The PDK used here is IHP SG13G2 with a modified .lib file: the timing, capacitance and power values were changed, while the .lef, .gds and wire RC files are unchanged. All results below are for the modified .lib, and differ from what the original PDK gives.

## src/rtl/miss_refill_arbiter_if.sv

```systemverilog
// Cache-miss refill bus: I-cache and D-cache request/fill ports plus the
// shared external memory port, as seen by miss_refill_arbiter.
// "slave" is the arbiter's view; "master" is the view of the caches and
// memory that surround it.
interface miss_refill_arbiter_if #(
  parameter int IDX_W = 2
);
  // I-cache side
  logic             i_ic_req;
  logic [31:0]      i_ic_addr;
  logic             o_ic_fill_we;
  logic [IDX_W-1:0] o_ic_fill_idx;
  logic [31:0]      o_ic_fill_data;
  logic             o_ic_done;
  // D-cache side
  logic             i_dc_req;
  logic             i_dc_we;
  logic [31:0]      i_dc_addr;
  logic [31:0]      i_dc_wdata;
  logic             o_dc_fill_we;
  logic [IDX_W-1:0] o_dc_fill_idx;
  logic [31:0]      o_dc_fill_data;
  logic             o_dc_done;
  // External memory port
  logic             o_mem_req;
  logic             o_mem_we;
  logic [31:0]      o_mem_addr;
  logic [31:0]      o_mem_wdata;
  logic             i_mem_gnt;
  logic             i_mem_rvalid;
  logic [31:0]      i_mem_rdata;

  modport slave (
    input  i_ic_req, i_ic_addr,
    output o_ic_fill_we, o_ic_fill_idx, o_ic_fill_data, o_ic_done,
    input  i_dc_req, i_dc_we, i_dc_addr, i_dc_wdata,
    output o_dc_fill_we, o_dc_fill_idx, o_dc_fill_data, o_dc_done,
    output o_mem_req, o_mem_we, o_mem_addr, o_mem_wdata,
    input  i_mem_gnt, i_mem_rvalid, i_mem_rdata
  );

  modport master (
    output i_ic_req, i_ic_addr,
    input  o_ic_fill_we, o_ic_fill_idx, o_ic_fill_data, o_ic_done,
    output i_dc_req, i_dc_we, i_dc_addr, i_dc_wdata,
    input  o_dc_fill_we, o_dc_fill_idx, o_dc_fill_data, o_dc_done,
    input  o_mem_req, o_mem_we, o_mem_addr, o_mem_wdata,
    output i_mem_gnt, i_mem_rvalid, i_mem_rdata
  );
endinterface

```

## src/rtl/miss_refill_arbiter.sv

```systemverilog
// Shared memory-port arbiter for I-cache and D-cache misses.
// D-side wins ties; the owner keeps the port until its transaction is done.
// Line refills issue one word read at a time (one outstanding request) and
// hand each returned word to the owning cache one cycle after it arrives.
// D-side stores are forwarded as a single word-aligned write.
module miss_refill_arbiter #(
  parameter int LINE_WORDS = 4,
  parameter int IDX_W      = 2
) (
  input  logic                  Clk,
  input  logic                  Rst,
  miss_refill_arbiter_if.slave  bus
);

  localparam int DATA_W = 32;
  localparam logic [DATA_W-1:0] LINE_MASK  = ~((DATA_W'(LINE_WORDS) * 32'd4) - 32'd1);
  localparam logic [DATA_W-1:0] WORD_MASK  = 32'hFFFF_FFFC;
  localparam logic [IDX_W-1:0]  LAST_IDX   = IDX_W'(LINE_WORDS - 1);

  typedef enum logic [1:0] {
    ST_IDLE,
    ST_ISSUE,
    ST_WAIT,
    ST_DONE
  } state_t;

  typedef enum logic [1:0] {
    OWN_NONE,
    OWN_I,
    OWN_D
  } owner_t;

  state_t             state, state_nxt;
  owner_t             owner, owner_nxt;
  logic               op_we, op_we_nxt;
  logic [DATA_W-1:0]  base, base_nxt;
  logic [DATA_W-1:0]  wdata, wdata_nxt;
  logic [IDX_W-1:0]   idx, idx_nxt;

  // Captured refill word, presented to the owning cache one cycle after rvalid.
  logic               vld_p1;
  logic [IDX_W-1:0]   fill_idx_p1;
  logic [DATA_W-1:0]  fill_data_p1;

  logic               issuing;
  logic               rd_accept;

  assign issuing   = (state == ST_ISSUE);
  assign rd_accept = (state == ST_WAIT) && bus.i_mem_rvalid;

  // Transaction state register: FSM, owner, opcode, line base, store data, word index.
  always_ff @(posedge Clk or negedge Rst) begin
    if (!Rst) begin
      state <= ST_IDLE;
      owner <= OWN_NONE;
      op_we <= 1'b0;
      base  <= '0;
      wdata <= '0;
      idx   <= '0;
    end else begin
      state <= state_nxt;
      owner <= owner_nxt;
      op_we <= op_we_nxt;
      base  <= base_nxt;
      wdata <= wdata_nxt;
      idx   <= idx_nxt;
    end
  end

  // Next-state logic: arbitration in IDLE, grant wait in ISSUE, data wait in WAIT.
  always_comb begin
    state_nxt = state;
    owner_nxt = owner;
    op_we_nxt = op_we;
    base_nxt  = base;
    wdata_nxt = wdata;
    idx_nxt   = idx;
    case (state)
      ST_IDLE: begin
        idx_nxt = '0;
        if (bus.i_dc_req) begin
          owner_nxt = OWN_D;
          op_we_nxt = bus.i_dc_we;
          base_nxt  = bus.i_dc_we ? (bus.i_dc_addr & WORD_MASK) : (bus.i_dc_addr & LINE_MASK);
          wdata_nxt = bus.i_dc_wdata;
          state_nxt = ST_ISSUE;
        end else if (bus.i_ic_req) begin
          owner_nxt = OWN_I;
          op_we_nxt = 1'b0;
          base_nxt  = bus.i_ic_addr & LINE_MASK;
          wdata_nxt = '0;
          state_nxt = ST_ISSUE;
        end
      end
      ST_ISSUE: begin
        if (bus.i_mem_gnt) begin
          state_nxt = op_we ? ST_DONE : ST_WAIT;
        end
      end
      ST_WAIT: begin
        if (bus.i_mem_rvalid) begin
          if (idx == LAST_IDX) begin
            state_nxt = ST_DONE;
          end else begin
            idx_nxt   = idx + 1'b1;
            state_nxt = ST_ISSUE;
          end
        end
      end
      ST_DONE: begin
        state_nxt = ST_IDLE;
        owner_nxt = OWN_NONE;
        idx_nxt   = '0;
      end
      default: begin
        state_nxt = ST_IDLE;
        owner_nxt = OWN_NONE;
        idx_nxt   = '0;
      end
    endcase
  end

  // ---- stage p1: registered refill word ----
  // Capture each returned word with its line index; hold data between fills.
  always_ff @(posedge Clk or negedge Rst) begin
    if (!Rst) begin
      vld_p1       <= 1'b0;
      fill_idx_p1  <= '0;
      fill_data_p1 <= '0;
    end else begin
      vld_p1 <= rd_accept;
      if (rd_accept) begin
        fill_idx_p1  <= idx;
        fill_data_p1 <= bus.i_mem_rdata;
      end
    end
  end

  // Memory port is only driven while a request is being offered.
  assign bus.o_mem_req   = issuing;
  assign bus.o_mem_we    = issuing && op_we;
  assign bus.o_mem_addr  = issuing ? (base + (DATA_W'(idx) << 2)) : '0;
  assign bus.o_mem_wdata = (issuing && op_we) ? wdata : '0;

  // Fill and done outputs reach only the current owner.
  assign bus.o_ic_fill_we   = vld_p1 && (owner == OWN_I);
  assign bus.o_ic_fill_idx  = (owner == OWN_I) ? fill_idx_p1 : '0;
  assign bus.o_ic_fill_data = (owner == OWN_I) ? fill_data_p1 : '0;
  assign bus.o_ic_done      = (state == ST_DONE) && (owner == OWN_I);

  assign bus.o_dc_fill_we   = vld_p1 && (owner == OWN_D);
  assign bus.o_dc_fill_idx  = (owner == OWN_D) ? fill_idx_p1 : '0;
  assign bus.o_dc_fill_data = (owner == OWN_D) ? fill_data_p1 : '0;
  assign bus.o_dc_done      = (state == ST_DONE) && (owner == OWN_D);

endmodule

```

## src/flat_wrapper.sv

```systemverilog
// flat-port wrapper written by rule: the top's interface ports become plain ports
module miss_refill_arbiter_flat 
#(
  parameter int LINE_WORDS = 4,
  parameter int IDX_W      = 2
)
  (Clk, Rst, bus_i_ic_req, bus_i_ic_addr, bus_o_ic_fill_we, bus_o_ic_fill_idx, bus_o_ic_fill_data, bus_o_ic_done, bus_i_dc_req, bus_i_dc_we, bus_i_dc_addr, bus_i_dc_wdata, bus_o_dc_fill_we, bus_o_dc_fill_idx, bus_o_dc_fill_data, bus_o_dc_done, bus_o_mem_req, bus_o_mem_we, bus_o_mem_addr, bus_o_mem_wdata, bus_i_mem_gnt, bus_i_mem_rvalid, bus_i_mem_rdata);
  miss_refill_arbiter_if #(.IDX_W(IDX_W)) bus_i ();
  input  logic Clk;
  input  logic Rst;
  input wire logic [$bits(bus_i.i_ic_req)-1:0] bus_i_ic_req;
  input wire logic [$bits(bus_i.i_ic_addr)-1:0] bus_i_ic_addr;
  output wire logic [$bits(bus_i.o_ic_fill_we)-1:0] bus_o_ic_fill_we;
  output wire logic [$bits(bus_i.o_ic_fill_idx)-1:0] bus_o_ic_fill_idx;
  output wire logic [$bits(bus_i.o_ic_fill_data)-1:0] bus_o_ic_fill_data;
  output wire logic [$bits(bus_i.o_ic_done)-1:0] bus_o_ic_done;
  input wire logic [$bits(bus_i.i_dc_req)-1:0] bus_i_dc_req;
  input wire logic [$bits(bus_i.i_dc_we)-1:0] bus_i_dc_we;
  input wire logic [$bits(bus_i.i_dc_addr)-1:0] bus_i_dc_addr;
  input wire logic [$bits(bus_i.i_dc_wdata)-1:0] bus_i_dc_wdata;
  output wire logic [$bits(bus_i.o_dc_fill_we)-1:0] bus_o_dc_fill_we;
  output wire logic [$bits(bus_i.o_dc_fill_idx)-1:0] bus_o_dc_fill_idx;
  output wire logic [$bits(bus_i.o_dc_fill_data)-1:0] bus_o_dc_fill_data;
  output wire logic [$bits(bus_i.o_dc_done)-1:0] bus_o_dc_done;
  output wire logic [$bits(bus_i.o_mem_req)-1:0] bus_o_mem_req;
  output wire logic [$bits(bus_i.o_mem_we)-1:0] bus_o_mem_we;
  output wire logic [$bits(bus_i.o_mem_addr)-1:0] bus_o_mem_addr;
  output wire logic [$bits(bus_i.o_mem_wdata)-1:0] bus_o_mem_wdata;
  input wire logic [$bits(bus_i.i_mem_gnt)-1:0] bus_i_mem_gnt;
  input wire logic [$bits(bus_i.i_mem_rvalid)-1:0] bus_i_mem_rvalid;
  input wire logic [$bits(bus_i.i_mem_rdata)-1:0] bus_i_mem_rdata;
  assign bus_i.i_ic_req = bus_i_ic_req;
  assign bus_i.i_ic_addr = bus_i_ic_addr;
  assign bus_o_ic_fill_we = bus_i.o_ic_fill_we;
  assign bus_o_ic_fill_idx = bus_i.o_ic_fill_idx;
  assign bus_o_ic_fill_data = bus_i.o_ic_fill_data;
  assign bus_o_ic_done = bus_i.o_ic_done;
  assign bus_i.i_dc_req = bus_i_dc_req;
  assign bus_i.i_dc_we = bus_i_dc_we;
  assign bus_i.i_dc_addr = bus_i_dc_addr;
  assign bus_i.i_dc_wdata = bus_i_dc_wdata;
  assign bus_o_dc_fill_we = bus_i.o_dc_fill_we;
  assign bus_o_dc_fill_idx = bus_i.o_dc_fill_idx;
  assign bus_o_dc_fill_data = bus_i.o_dc_fill_data;
  assign bus_o_dc_done = bus_i.o_dc_done;
  assign bus_o_mem_req = bus_i.o_mem_req;
  assign bus_o_mem_we = bus_i.o_mem_we;
  assign bus_o_mem_addr = bus_i.o_mem_addr;
  assign bus_o_mem_wdata = bus_i.o_mem_wdata;
  assign bus_i.i_mem_gnt = bus_i_mem_gnt;
  assign bus_i.i_mem_rvalid = bus_i_mem_rvalid;
  assign bus_i.i_mem_rdata = bus_i_mem_rdata;
  miss_refill_arbiter #(.LINE_WORDS(LINE_WORDS), .IDX_W(IDX_W)) u_core (.Clk(Clk), .Rst(Rst), .bus(bus_i));
endmodule
```

## config.mk

```make
export PLATFORM = ihp-sg13g2
export DESIGN_NAME = miss_refill_arbiter_flat
export DESIGN_NICKNAME = d
export VERILOG_FILES = /design/src/rtl/miss_refill_arbiter_if.sv /design/src/rtl/miss_refill_arbiter.sv /design/src/flat_wrapper.sv
export SDC_FILE = /design/constraint.sdc
export NUM_CORES = 1
export LEC_CHECK = 0
export ABC_AREA = 1
export BUFFER_PORTS_ARGS = -buffer_cell sg13g2_buf_2
export CAP_MARGIN = 20
export CORE_UTILIZATION = 53
export DETAILED_ROUTE_END_ITERATION = 7
export LIB_FILES = /design/modified/sg13g2_stdcell_typ_1p20V_25C.lib
export PLACE_DENSITY = 0.88
export SYNTH_ARGS = -nofsm -noshare
export SYNTH_HDL_FRONTEND = slang
export SYNTH_SLANG_ARGS = --single-unit
```

## constraint.sdc

```tcl
create_clock -name Clk -period 4.51 [get_ports Clk]
set_clock_uncertainty 0.1 [all_clocks]
set_input_delay 0.451 -clock Clk [delete_from_list [all_inputs] [get_ports Clk]]
set_output_delay 0.451 -clock Clk [all_outputs]
set_load 0.01 [all_outputs]
```

## ihp-sg13g2_excerpts/config.mk

```make
# Some lines of ihp-sg13g2/config.mk
# The design's config.mk overrides what is set with ?=.
export DONT_USE_CELLS += \
sg13g2_lgcp_1 \
sg13g2_sighold \
sg13g2_slgcp_1 \
sg13g2_dfrbp_2
export IO_PLACER_V ?= Metal2
export IO_PLACER_H ?= Metal3
export CORE_MARGIN ?= 17.5
export PLACE_DENSITY ?= 0.65
export MIN_ROUTING_LAYER    ?= Metal2
export MAX_ROUTING_LAYER    ?= Metal5
```

## ihp-sg13g2_excerpts/tech.lef

```lef
# Some lines of ihp-sg13g2/lef/sg13g2_tech.lef
LAYER Metal2
  TYPE ROUTING ;
  DIRECTION VERTICAL ;
  PITCH 0.48 ;
  WIDTH 0.20 ;
END Metal2
LAYER Metal3
  TYPE ROUTING ;
  DIRECTION HORIZONTAL ;
  PITCH 0.42 ;
  WIDTH 0.20 ;
END Metal3
LAYER Metal4
  TYPE ROUTING ;
  DIRECTION VERTICAL ;
  PITCH 0.48 ;
  WIDTH 0.20 ;
END Metal4
LAYER Metal5
  TYPE ROUTING ;
  DIRECTION HORIZONTAL ;
  PITCH 0.42 ;
  WIDTH 0.20 ;
END Metal5
# Some lines of ihp-sg13g2/lef/sg13g2_stdcell.lef
SITE CoreSite
  CLASS CORE ;
  SIZE 0.48 BY 3.78 ;
END CoreSite
```

## ihp-sg13g2_excerpts/setRC.tcl

```tcl
# Some lines of ihp-sg13g2/setRC.tcl
# kohm/um and pF/um, for estimates until the routed wires are extracted.
set_layer_rc -layer Metal2 -resistance 2.53519E-03 -capacitance 1.69121E-04
set_layer_rc -layer Metal3 -resistance 1.54329E-03 -capacitance 1.82832E-04
set_layer_rc -layer Metal4 -resistance 6.31424E-04 -capacitance 1.66454E-04
set_layer_rc -layer Metal5 -resistance 6.84051E-04 -capacitance 8.57431E-05
set_wire_rc -signal -resistance 2.07259E-03 -capacitance 1.73072E-04
set_wire_rc -clock -resistance 2.48603E-03 -capacitance 1.44812E-04
```

## ihp-sg13g2_excerpts/modified/cells.lib

```liberty
/* Modified .lib (not the original IHP SG13G2 values) */
/* An excerpt, not the whole library; the values are the modified ones that the flow read. Cells:
   for some kinds of gate, the type with the most total area after synthesis. It also covers part of
   the worst setup path after synthesis. Delay tables are given for some arcs of that path, cut to
   the rows and columns near its slews and loads. Further tables are examples, with their first few
   index points only. Other cells, attributes and tables are omitted. */
/* /design/modified/sg13g2_stdcell_typ_1p20V_25C.lib (modified) */
library (sg13g2_stdcell_typ_1p20V_25C) {
  delay_model : table_lookup;
  capacitive_load_unit (1,pf);
  leakage_power_unit : "1pW";
  time_unit : "1ns";
  voltage_unit : "1V";
  nom_voltage : 1.2;
  power_lut_template (POWER_7x7ds1) {
    variable_1 : input_transition_time;
    variable_2 : total_output_net_capacitance;
  }
  lu_table_template (TIMING_DELAY_7x7ds1) {
    variable_1 : input_net_transition;
    variable_2 : total_output_net_capacitance;
  }
  power_lut_template (passive_POWER_7x1ds1) {
    variable_1 : input_transition_time;
  }
  cell (sg13g2_a21oi_1) {
    area : 9.072;
    cell_leakage_power : 153.399;
    pin (Y) {
      direction : "output";
      function : "!((A1*A2)+B1)";
      max_capacitance : 0.3;
      timing () {
        related_pin : "A1";
        timing_sense : negative_unate;
        timing_type : combinational;
        cell_rise (TIMING_DELAY_7x7ds1) {
          index_1 ("0.0186, 0.0966");
          index_2 ("0.001, 0.0234");
          values ( \
            "0.055354, 0.21087", \
            "0.0857244, 0.249171" \
          );
        }
      }
    }
    pin (A1) {
      direction : "input";
      capacitance : 0.00265225;
    }
    pin (A2) {
      direction : "input";
      capacitance : 0.00268355;
    }
    pin (B1) {
      direction : "input";
      capacitance : 0.0025329;
    }
  }
  cell (sg13g2_and3_1) {
    area : 12.7008;
    cell_leakage_power : 296.257;
    pin (X) {
      direction : "output";
      function : "(A*B*C)";
      max_capacitance : 0.3;
      timing () {
        related_pin : "A";
        timing_sense : positive_unate;
        timing_type : combinational;
        cell_rise (TIMING_DELAY_7x7ds1) {
          index_1 ("0.0186, 0.0966");
          index_2 ("0.001, 0.0234, 0.039");
          values ( \
            "0.0890014, 0.163853, 0.207376", \
            "0.120483, 0.19584, 0.239648" \
          );
        }
      }
    }
    pin (A) {
      direction : "input";
      capacitance : 0.00253572;
    }
    pin (B) {
      direction : "input";
      capacitance : 0.00251441;
    }
    pin (C) {
      direction : "input";
      capacitance : 0.00252248;
    }
  }
  cell (sg13g2_buf_1) {
    area : 7.2576;
    cell_leakage_power : 131.277;
    pin (X) {
      direction : "output";
      function : "A";
      max_capacitance : 0.3;
    }
    pin (A) {
      direction : "input";
      capacitance : 0.00174281;
    }
  }
  cell (sg13g2_buf_4) {
    area : 14.5152;
    pin (X) {
      direction : "output";
      function : "A";
      max_capacitance : 1.2;
      timing () {
        related_pin : "A";
        timing_sense : positive_unate;
        timing_type : combinational;
        cell_fall (TIMING_DELAY_7x7ds1) {
          index_1 ("0.0186, 0.0966, 0.174");
          index_2 ("0.001, 0.0936");
          values ( \
            "0.0643179, 0.130445", \
            "0.10284, 0.170007", \
            "0.128261, 0.197576" \
          );
        }
      }
    }
    pin (A) {
      direction : "input";
      capacitance : 0.00285066;
    }
  }
  cell (sg13g2_buf_8) {
    area : 23.5872;
    pin (X) {
      direction : "output";
      function : "A";
      max_capacitance : 2.4;
      timing () {
        related_pin : "A";
        timing_sense : positive_unate;
        timing_type : combinational;
        cell_rise (TIMING_DELAY_7x7ds1) {
          index_1 ("0.0186, 0.0966");
          index_2 ("0.001, 0.1872");
          values ( \
            "0.0575465, 0.132572", \
            "0.0964889, 0.172726" \
          );
        }
      }
    }
    pin (A) {
      direction : "input";
      capacitance : 0.00659565;
    }
  }
  cell (sg13g2_dfrbpq_1) {
    area : 48.9888;
    cell_leakage_power : 985.296;
    pin (Q) {
      direction : "output";
      function : "IQ";
      max_capacitance : 0.3;
      timing () {
        related_pin : "CLK";
        timing_sense : non_unate;
        timing_type : rising_edge;
        cell_rise (TIMING_DELAY_7x7ds1) {
          index_1 ("0.0186, 0.0966");
          index_2 ("0.001, 0.0234, 0.039");
          values ( \
            "0.179759, 0.254789, 0.304603", \
            "0.222965, 0.298657, 0.348604" \
          );
        }
      }
    }
    pin (CLK) {
      direction : "input";
      capacitance : 0.00227114;
      internal_power () {
        rise_power (passive_POWER_7x1ds1) {
          index_1 ("0.0186, 0.0966, 0.174");
          values ( \
            "0.0141399, 0.0136454, 0.0136792" \
          );
        }
      }
    }
    pin (D) {
      direction : "input";
      capacitance : 0.00116409;
    }
    pin (RESET_B) {
      direction : "input";
      capacitance : 0.00417106;
    }
    ff (IQ,IQN) {
      clear : "RESET_B'";
      clocked_on : "CLK";
      next_state : "D";
    }
  }
  cell (sg13g2_inv_1) {
    area : 5.4432;
    cell_leakage_power : 129.787;
    pin (Y) {
      direction : "output";
      function : "!(A)";
      max_capacitance : 0.3;
      timing () {
        related_pin : "A";
        timing_sense : negative_unate;
        timing_type : combinational;
        cell_rise (TIMING_DELAY_7x7ds1) {
          index_1 ("0.0186, 0.0966");
          index_2 ("0.001, 0.0234");
          values ( \
            "0.0259115, 0.10697", \
            "0.0501901, 0.160498" \
          );
        }
      }
    }
    pin (A) {
      direction : "input";
      capacitance : 0.00209324;
    }
  }
  cell (sg13g2_nand2_1) {
    area : 7.2576;
    cell_leakage_power : 143.805;
    pin (Y) {
      direction : "output";
      function : "!(A*B)";
      max_capacitance : 0.3;
      timing () {
        related_pin : "A";
        timing_sense : negative_unate;
        timing_type : combinational;
        cell_rise (TIMING_DELAY_7x7ds1) {
          index_1 ("0.0186, 0.0966, 0.174");
          index_2 ("0.001, 0.0234");
          values ( \
            "0.0229452, 0.0877289", \
            "0.0441427, 0.130808", \
            "0.0547211, 0.164941" \
          );
        }
      }
      internal_power () {
        related_pin : "B";
        rise_power (POWER_7x7ds1) {
          index_1 ("0.0186, 0.0966");
          index_2 ("0.001, 0.0234, 0.039");
          values ( \
            "0.00324167, 0.00348686, 0.00344584", \
            "0.00298816, 0.00326064, 0.00326927" \
          );
        }
      }
    }
    pin (A) {
      direction : "input";
      capacitance : 0.00239532;
    }
    pin (B) {
      direction : "input";
      capacitance : 0.00247184;
    }
  }
  cell (sg13g2_nor2_1) {
    area : 7.2576;
    cell_leakage_power : 184.09;
    pin (Y) {
      direction : "output";
      function : "!(A+B)";
      max_capacitance : 0.3;
    }
    pin (A) {
      direction : "input";
      capacitance : 0.00215888;
    }
    pin (B) {
      direction : "input";
      capacitance : 0.00207253;
    }
  }
  cell (sg13g2_nor2b_2) {
    area : 12.7008;
    pin (Y) {
      direction : "output";
      function : "!(A+!B_N)";
      max_capacitance : 0.6;
      timing () {
        related_pin : "B_N";
        timing_sense : positive_unate;
        timing_type : combinational;
        cell_rise (TIMING_DELAY_7x7ds1) {
          index_1 ("0.0186, 0.0966");
          index_2 ("0.001, 0.0468, 0.078");
          values ( \
            "0.0989822, 0.269617, 0.382763", \
            "0.146896, 0.31768, 0.431185" \
          );
        }
      }
    }
    pin (A) {
      direction : "input";
      capacitance : 0.00402687;
    }
    pin (B_N) {
      direction : "input";
      capacitance : 0.00190313;
    }
  }
  cell (sg13g2_o21ai_1) {
    area : 9.072;
    cell_leakage_power : 172.23;
    pin (Y) {
      direction : "output";
      function : "!((A1+A2)*B1)";
      max_capacitance : 0.3;
      timing () {
        related_pin : "A1";
        timing_sense : negative_unate;
        timing_type : combinational;
        cell_rise (TIMING_DELAY_7x7ds1) {
          index_1 ("0.0186, 0.0966");
          index_2 ("0.001, 0.0234");
          values ( \
            "0.0661731, 0.221391", \
            "0.0943948, 0.253472" \
          );
        }
      }
      internal_power () {
        related_pin : "B1";
        rise_power (POWER_7x7ds1) {
          index_1 ("0.0186, 0.0966");
          index_2 ("0.001, 0.0234, 0.039");
          values ( \
            "0.00310705, 0.00404926, 0.00403528", \
            "0.00282568, 0.00361624, 0.00368773" \
          );
        }
      }
    }
    pin (A1) {
      direction : "input";
      capacitance : 0.00330412;
    }
    pin (A2) {
      direction : "input";
      capacitance : 0.00327379;
    }
    pin (B1) {
      direction : "input";
      capacitance : 0.00314544;
    }
  }
  cell (sg13g2_tielo) {
    area : 7.2576;
    cell_leakage_power : 89.6644;
    pin (L_LO) {
      direction : "output";
      function : "0";
    }
  }
}
```

The following results are with the modified .lib, not the original.
* Cells and area after synthesis, for the excerpt's cell types
Cells by type:
- dfrbpq_1 | count 104, total area 5094.8 µm²
- o21ai_1 | count 146, total area 1324.5 µm²
- nand2_1 | count 123, total area 892.7 µm²
- nor2_1 | count 92, total area 667.7 µm²
- inv_1 | count 111, total area 604.2 µm²
- buf_1 | count 45, total area 326.6 µm²
- a21oi_1 | count 18, total area 163.3 µm²
- nor2b_2 | count 5, total area 63.5 µm²
- buf_8 | count 1, total area 23.6 µm²
- buf_4 | count 1, total area 14.5 µm²
- and3_1 | count 1, total area 12.7 µm²
- tielo | count 1, total area 7.3 µm²
- other types (13) | count 97, total area 929.0 µm²
- all cells | count 745, total area 10124.4 µm²

* Cell delays on the worst setup path before layout
No wires, ideal clock.
Start of the path: kind reg2out, clock arrival at the launching flip-flop 0.0000 ns
Arcs:
- dfrbpq_1 | timing arc CLK to Q, edge in and out rise to rise, input transition 0.0000 ns, fanout 1, load 0.0067 pF, cell delay 0.1885 ns, arrival at the output 0.1885 ns
- buf_8 | timing arc A to X, edge in and out rise to rise, input transition 0.0449 ns, fanout 7, load 0.0214 pF, cell delay 0.0789 ns, arrival at the output 0.2675 ns
- nand2_2 | timing arc A to Y, edge in and out rise to fall, input transition 0.0261 ns, fanout 2, load 0.0053 pF, cell delay 0.0397 ns, arrival at the output 0.3072 ns
- o21ai_1 | timing arc A1 to Y, edge in and out fall to rise, input transition 0.0324 ns, fanout 3, load 0.0083 pF, cell delay 0.1220 ns, arrival at the output 0.4292 ns
- nand4_1 | timing arc A to Y, edge in and out rise to fall, input transition 0.1188 ns, fanout 1, load 0.0027 pF, cell delay 0.1043 ns, arrival at the output 0.5335 ns
- buf_4 | timing arc A to X, edge in and out fall to fall, input transition 0.0844 ns, fanout 5, load 0.0140 pF, cell delay 0.1062 ns, arrival at the output 0.6397 ns
- nor2_1 | timing arc B to Y, edge in and out fall to rise, input transition 0.0288 ns, fanout 2, load 0.0059 pF, cell delay 0.0851 ns, arrival at the output 0.7248 ns
- nand4_1 | timing arc A to Y, edge in and out rise to fall, input transition 0.0859 ns, fanout 3, load 0.0070 pF, cell delay 0.1308 ns, arrival at the output 0.8556 ns
- nor2_1 | timing arc B to Y, edge in and out fall to rise, input transition 0.1224 ns, fanout 2, load 0.0050 pF, cell delay 0.1131 ns, arrival at the output 0.9688 ns
- nand4_1 | timing arc A to Y, edge in and out rise to fall, input transition 0.0982 ns, fanout 3, load 0.0089 pF, cell delay 0.1508 ns, arrival at the output 1.1195 ns
- nor2_2 | timing arc B to Y, edge in and out fall to rise, input transition 0.1424 ns, fanout 2, load 0.0059 pF, cell delay 0.0981 ns, arrival at the output 1.2176 ns
- nand4_1 | timing arc A to Y, edge in and out rise to fall, input transition 0.0800 ns, fanout 3, load 0.0090 pF, cell delay 0.1450 ns, arrival at the output 1.3626 ns
- nor2_2 | timing arc B to Y, edge in and out fall to rise, input transition 0.1415 ns, fanout 2, load 0.0059 pF, cell delay 0.0979 ns, arrival at the output 1.4605 ns
- nand4_1 | timing arc A to Y, edge in and out rise to fall, input transition 0.0798 ns, fanout 3, load 0.0089 pF, cell delay 0.1440 ns, arrival at the output 1.6046 ns
- nor2_2 | timing arc B to Y, edge in and out fall to rise, input transition 0.1404 ns, fanout 2, load 0.0048 pF, cell delay 0.0923 ns, arrival at the output 1.6969 ns
- nand4_1 | timing arc A to Y, edge in and out rise to fall, input transition 0.0747 ns, fanout 2, load 0.0047 pF, cell delay 0.1076 ns, arrival at the output 1.8045 ns
- nand2_1 | timing arc A to Y, edge in and out fall to rise, input transition 0.0977 ns, fanout 1, load 0.0019 pF, cell delay 0.0479 ns, arrival at the output 1.8524 ns
- nor2b_2 | timing arc B_N to Y, edge in and out rise to rise, input transition 0.0356 ns, fanout 1, load 0.0100 pF, cell delay 0.1430 ns, arrival at the output 1.9954 ns
End of the path: data arrival time 1.9954 ns, data required time 3.9590 ns, slack 1.9636 ns

The following results are with the modified .lib, not the original.
==> metrics <==
outcome=finished with violations; failing checks=fanout limit; library cells used by synthesis=25; non-filler instance count after layout=1064; DRT antenna net count=0; detailed-routed wire length on Metal3=10.6 mm; initial antenna violation count=0; Critical Path Sink Type=primary output; DR vias/cell=5.27; WL per Instance=22.5 um; routed wl Metal4=368 um; number of global-route vias before repair=5579; max-slew violations=0; post-synthesis compound-gate area fraction=0.150; max-fanout violation count=1; antenna fix cells=0; Switching Share=0.211; worst-case clock buffer depth=2; Required @ worst endpoint=3.96 ns; tap cells=0; uppermost layer routed=Metal4; register area share after synthesis=0.503; Die H=173 um; Storage cell area=0.00509 mm^2; All-Layer GR Usage=0.104; global-route wire length before repair=36.5 mm; Synth Register Bits=104; Initial Util=0.540; Int Power=3640 uW; largest family of logic cells by synthesized area=simple AND/OR/NAND/NOR gates; RSZ-0062 raised after global routing=no; clock sinks=104; vias=5605; Filler cells=969; CP Launch Point=u_core.idx[0]; total wire length=24.0 mm; HP Start=bus_i_mem_rdata[6]; crit start category=register; Tightest Hold Check Type=primary input to register; critical path type=register to primary output; combinational group share of total power=0.314; post-layout power=4610 uW; worst vdd ir=0.00592 V; pwr dens=351 mW/mm^2; Simple-Gate Fraction of Synth Area=0.249; Fin Setup TNS=0 ns; clock power share=0.136; min cycle time layout=3.61 ns; placed cells=1039; post-detail-place hpwl=19.9 mm; clock latency on the worst-skew pair=0.31 ns; H-tree depth=4; share of the synthesized area in the top cell type=0.503; data arrival time of the critical path=3.06 ns; share of post-route cells with drive strength above 1=0.276; maxcap violations=0; I/O Buffers=264; # setup viols final=0; # IOs=273; CTS buffer count=17; GRT overflow=0; CTS tree=built; DRT Pass-1 Iters=4; relative max-transition margin=0.888; postcts setup bufs=0; largest area contributor in the netlist=dfrbpq_1; area grow syn2layout=29.9%; yosys synthesis warning count=1; Post-route DRC=0; worst-path maximum fanout=7; period utilization=0.801; largest net degree at the start of global routing=17; post-synthesis xor/xnor area fraction=0; row count=36; routability cong.=0.586; Post-CTS Resized=0; Max Clock Freq=277 MHz; hold buffers post-CTS=0; leakage=0.667 uW; cell count after synthesis=745; Flop pwr share=0.550; cells taking the most area after synthesis=dfrbpq_1 (50%), o21ai_1 (13%), nand2_1 (8.8%); multi-input logic area=0.00404 mm^2; DRT iter0 DRCs=307; width of the die=173 um; Reg clk slew, reported paths=0.03 ns; Core ar.=0.0187 mm^2; syn_area_per_cell=13.6 um^2; worst slew pin tran=0.282 ns; final hold violations=0; wl on Metal2=13.0 mm; nets=1193; net switching power=972 uW; die area=0.0300 mm^2; worst r2r src=u_core.state[0]; clk root buf=buf_4; mapped cell area=0.0101 mm^2; mux contribution to synthesized area=0
[cell type report]
cell class	count	area share
tie	2	0.00110
timing repair buffer	341	0.225
clock inverter	8	0.00331
clock buffer	17	0.0298
sequential	104	0.388
multi-input combinational	480	0.307
inverter	112	0.0465
[final timing paths]
path                                      endpoint  slack [ns]  cells past startpoint
max                             bus_o_mem_addr[31]        0.90                     16
min                         u_core.fill_data_p1[6]        0.20                      3
max reg2reg                u_core.fill_data_p1[26]        2.63                     11
min reg2reg                       u_core.wdata[29]        0.21                      2
max in group asynchronous   u_core.fill_data_p1[3]        3.10                      6
min in group asynchronous          u_core.base[29]        0.26                      1
[critical path, stage by stage (launching register included)]
cell and delay, ns:
dfrbpq_1 0.30, nand2_2 0.09, o21ai_1 0.17, nand4_1 0.29, nor2_1 0.22, nand4_1 0.19, nor2_1 0.14, nand4_1 0.20
nor2_2 0.13, nand4_1 0.20, nor2_2 0.13, nand4_1 0.17, nor2_2 0.11, nand4_1 0.14, nand2_1 0.05, nor2b_2 0.12
buf_2 0.10
[kinds of logic (layout without fill, tap and decap cells)]
family          count (synthesis)  after routing
other cells                     1              2
compound gates                166            166
flops                         104            104
simple gates                  314            314
buf+inv                       160            478
[synthesized netlist by cell type]
cell and instances:
o21ai_1 146, nand3b_1 1, and2_1 1, inv_2 1
nor2_1 92, nor2b_1 36, nor2_2 3, nor3_2 1
inv_1 111, nand2_1 123, nor2b_2 5, nor3_1 3
nand3_1 4, buf_8 1, dfrbpq_1 104, nand2b_1 31
nand2_2 1, buf_4 1, nand4_1 12, a21oi_1 18
tielo 1, buf_1 45, buf_2 1, and3_1 1
a21oi_2 2
[flip-flops by register name, indices dropped and copies added, names as in the netlist]
| register | count |
|---|---|
| u_core.fill_idx_p1 | 2 |
| u_core.state | 2 |
| u_core.vld_p1 | 1 |
| u_core.wdata | 32 |
| u_core.owner | 2 |
| u_core.base | 30 |
| u_core.fill_data_p1 | 32 |
| u_core.op_we | 1 |
| u_core.idx | 2 |
[placed cells by master (no fill, tap or decap), drive strengths merged]
master / n
inv: 120
nor2b: 41
tielo: 2
nand2: 124
nor3: 4
nand4: 12
dfrbpq: 104
o21ai: 146
buf: 358
nand3b: 1
nand2b: 31
nor2: 95
and3: 1
a21oi: 20
nand3: 4
and2: 1
[per-stage QoR]
step           cell area, um^2   util  setup WS (ns)  hold slack [ns]
6_report                 13100  0.701          0.898            0.204
5_1_grt                  13100  0.701          0.529            0.174
4_1_cts                  13100  0.701          0.924            0.190
3_5_place_dp             12700  0.678           1.40            0.205
3_3_place_gp             12700  0.678           1.52            0.201
2_1_floorplan            10100      -           1.96            0.190
[power groups by stage]
stage               clock network (uW)  logic (uW)  registers [uW]
floorplan                            0         884            2500
CTS                                641        1450            2540
detailed placement                   0        1450            2550
finish                             629        1450            2540
global route                       676        1590            2570
global placement                     0        1400            2540
[per-layer routing]
layer / GRT usage / up-vias
Metal5: 0 / -
Metal4: 0 / 0
Metal3: 0.163 / 88
Metal2: 0.264 / 2492
Metal1: - / 3025
Power figures use the tool's default switching activity.
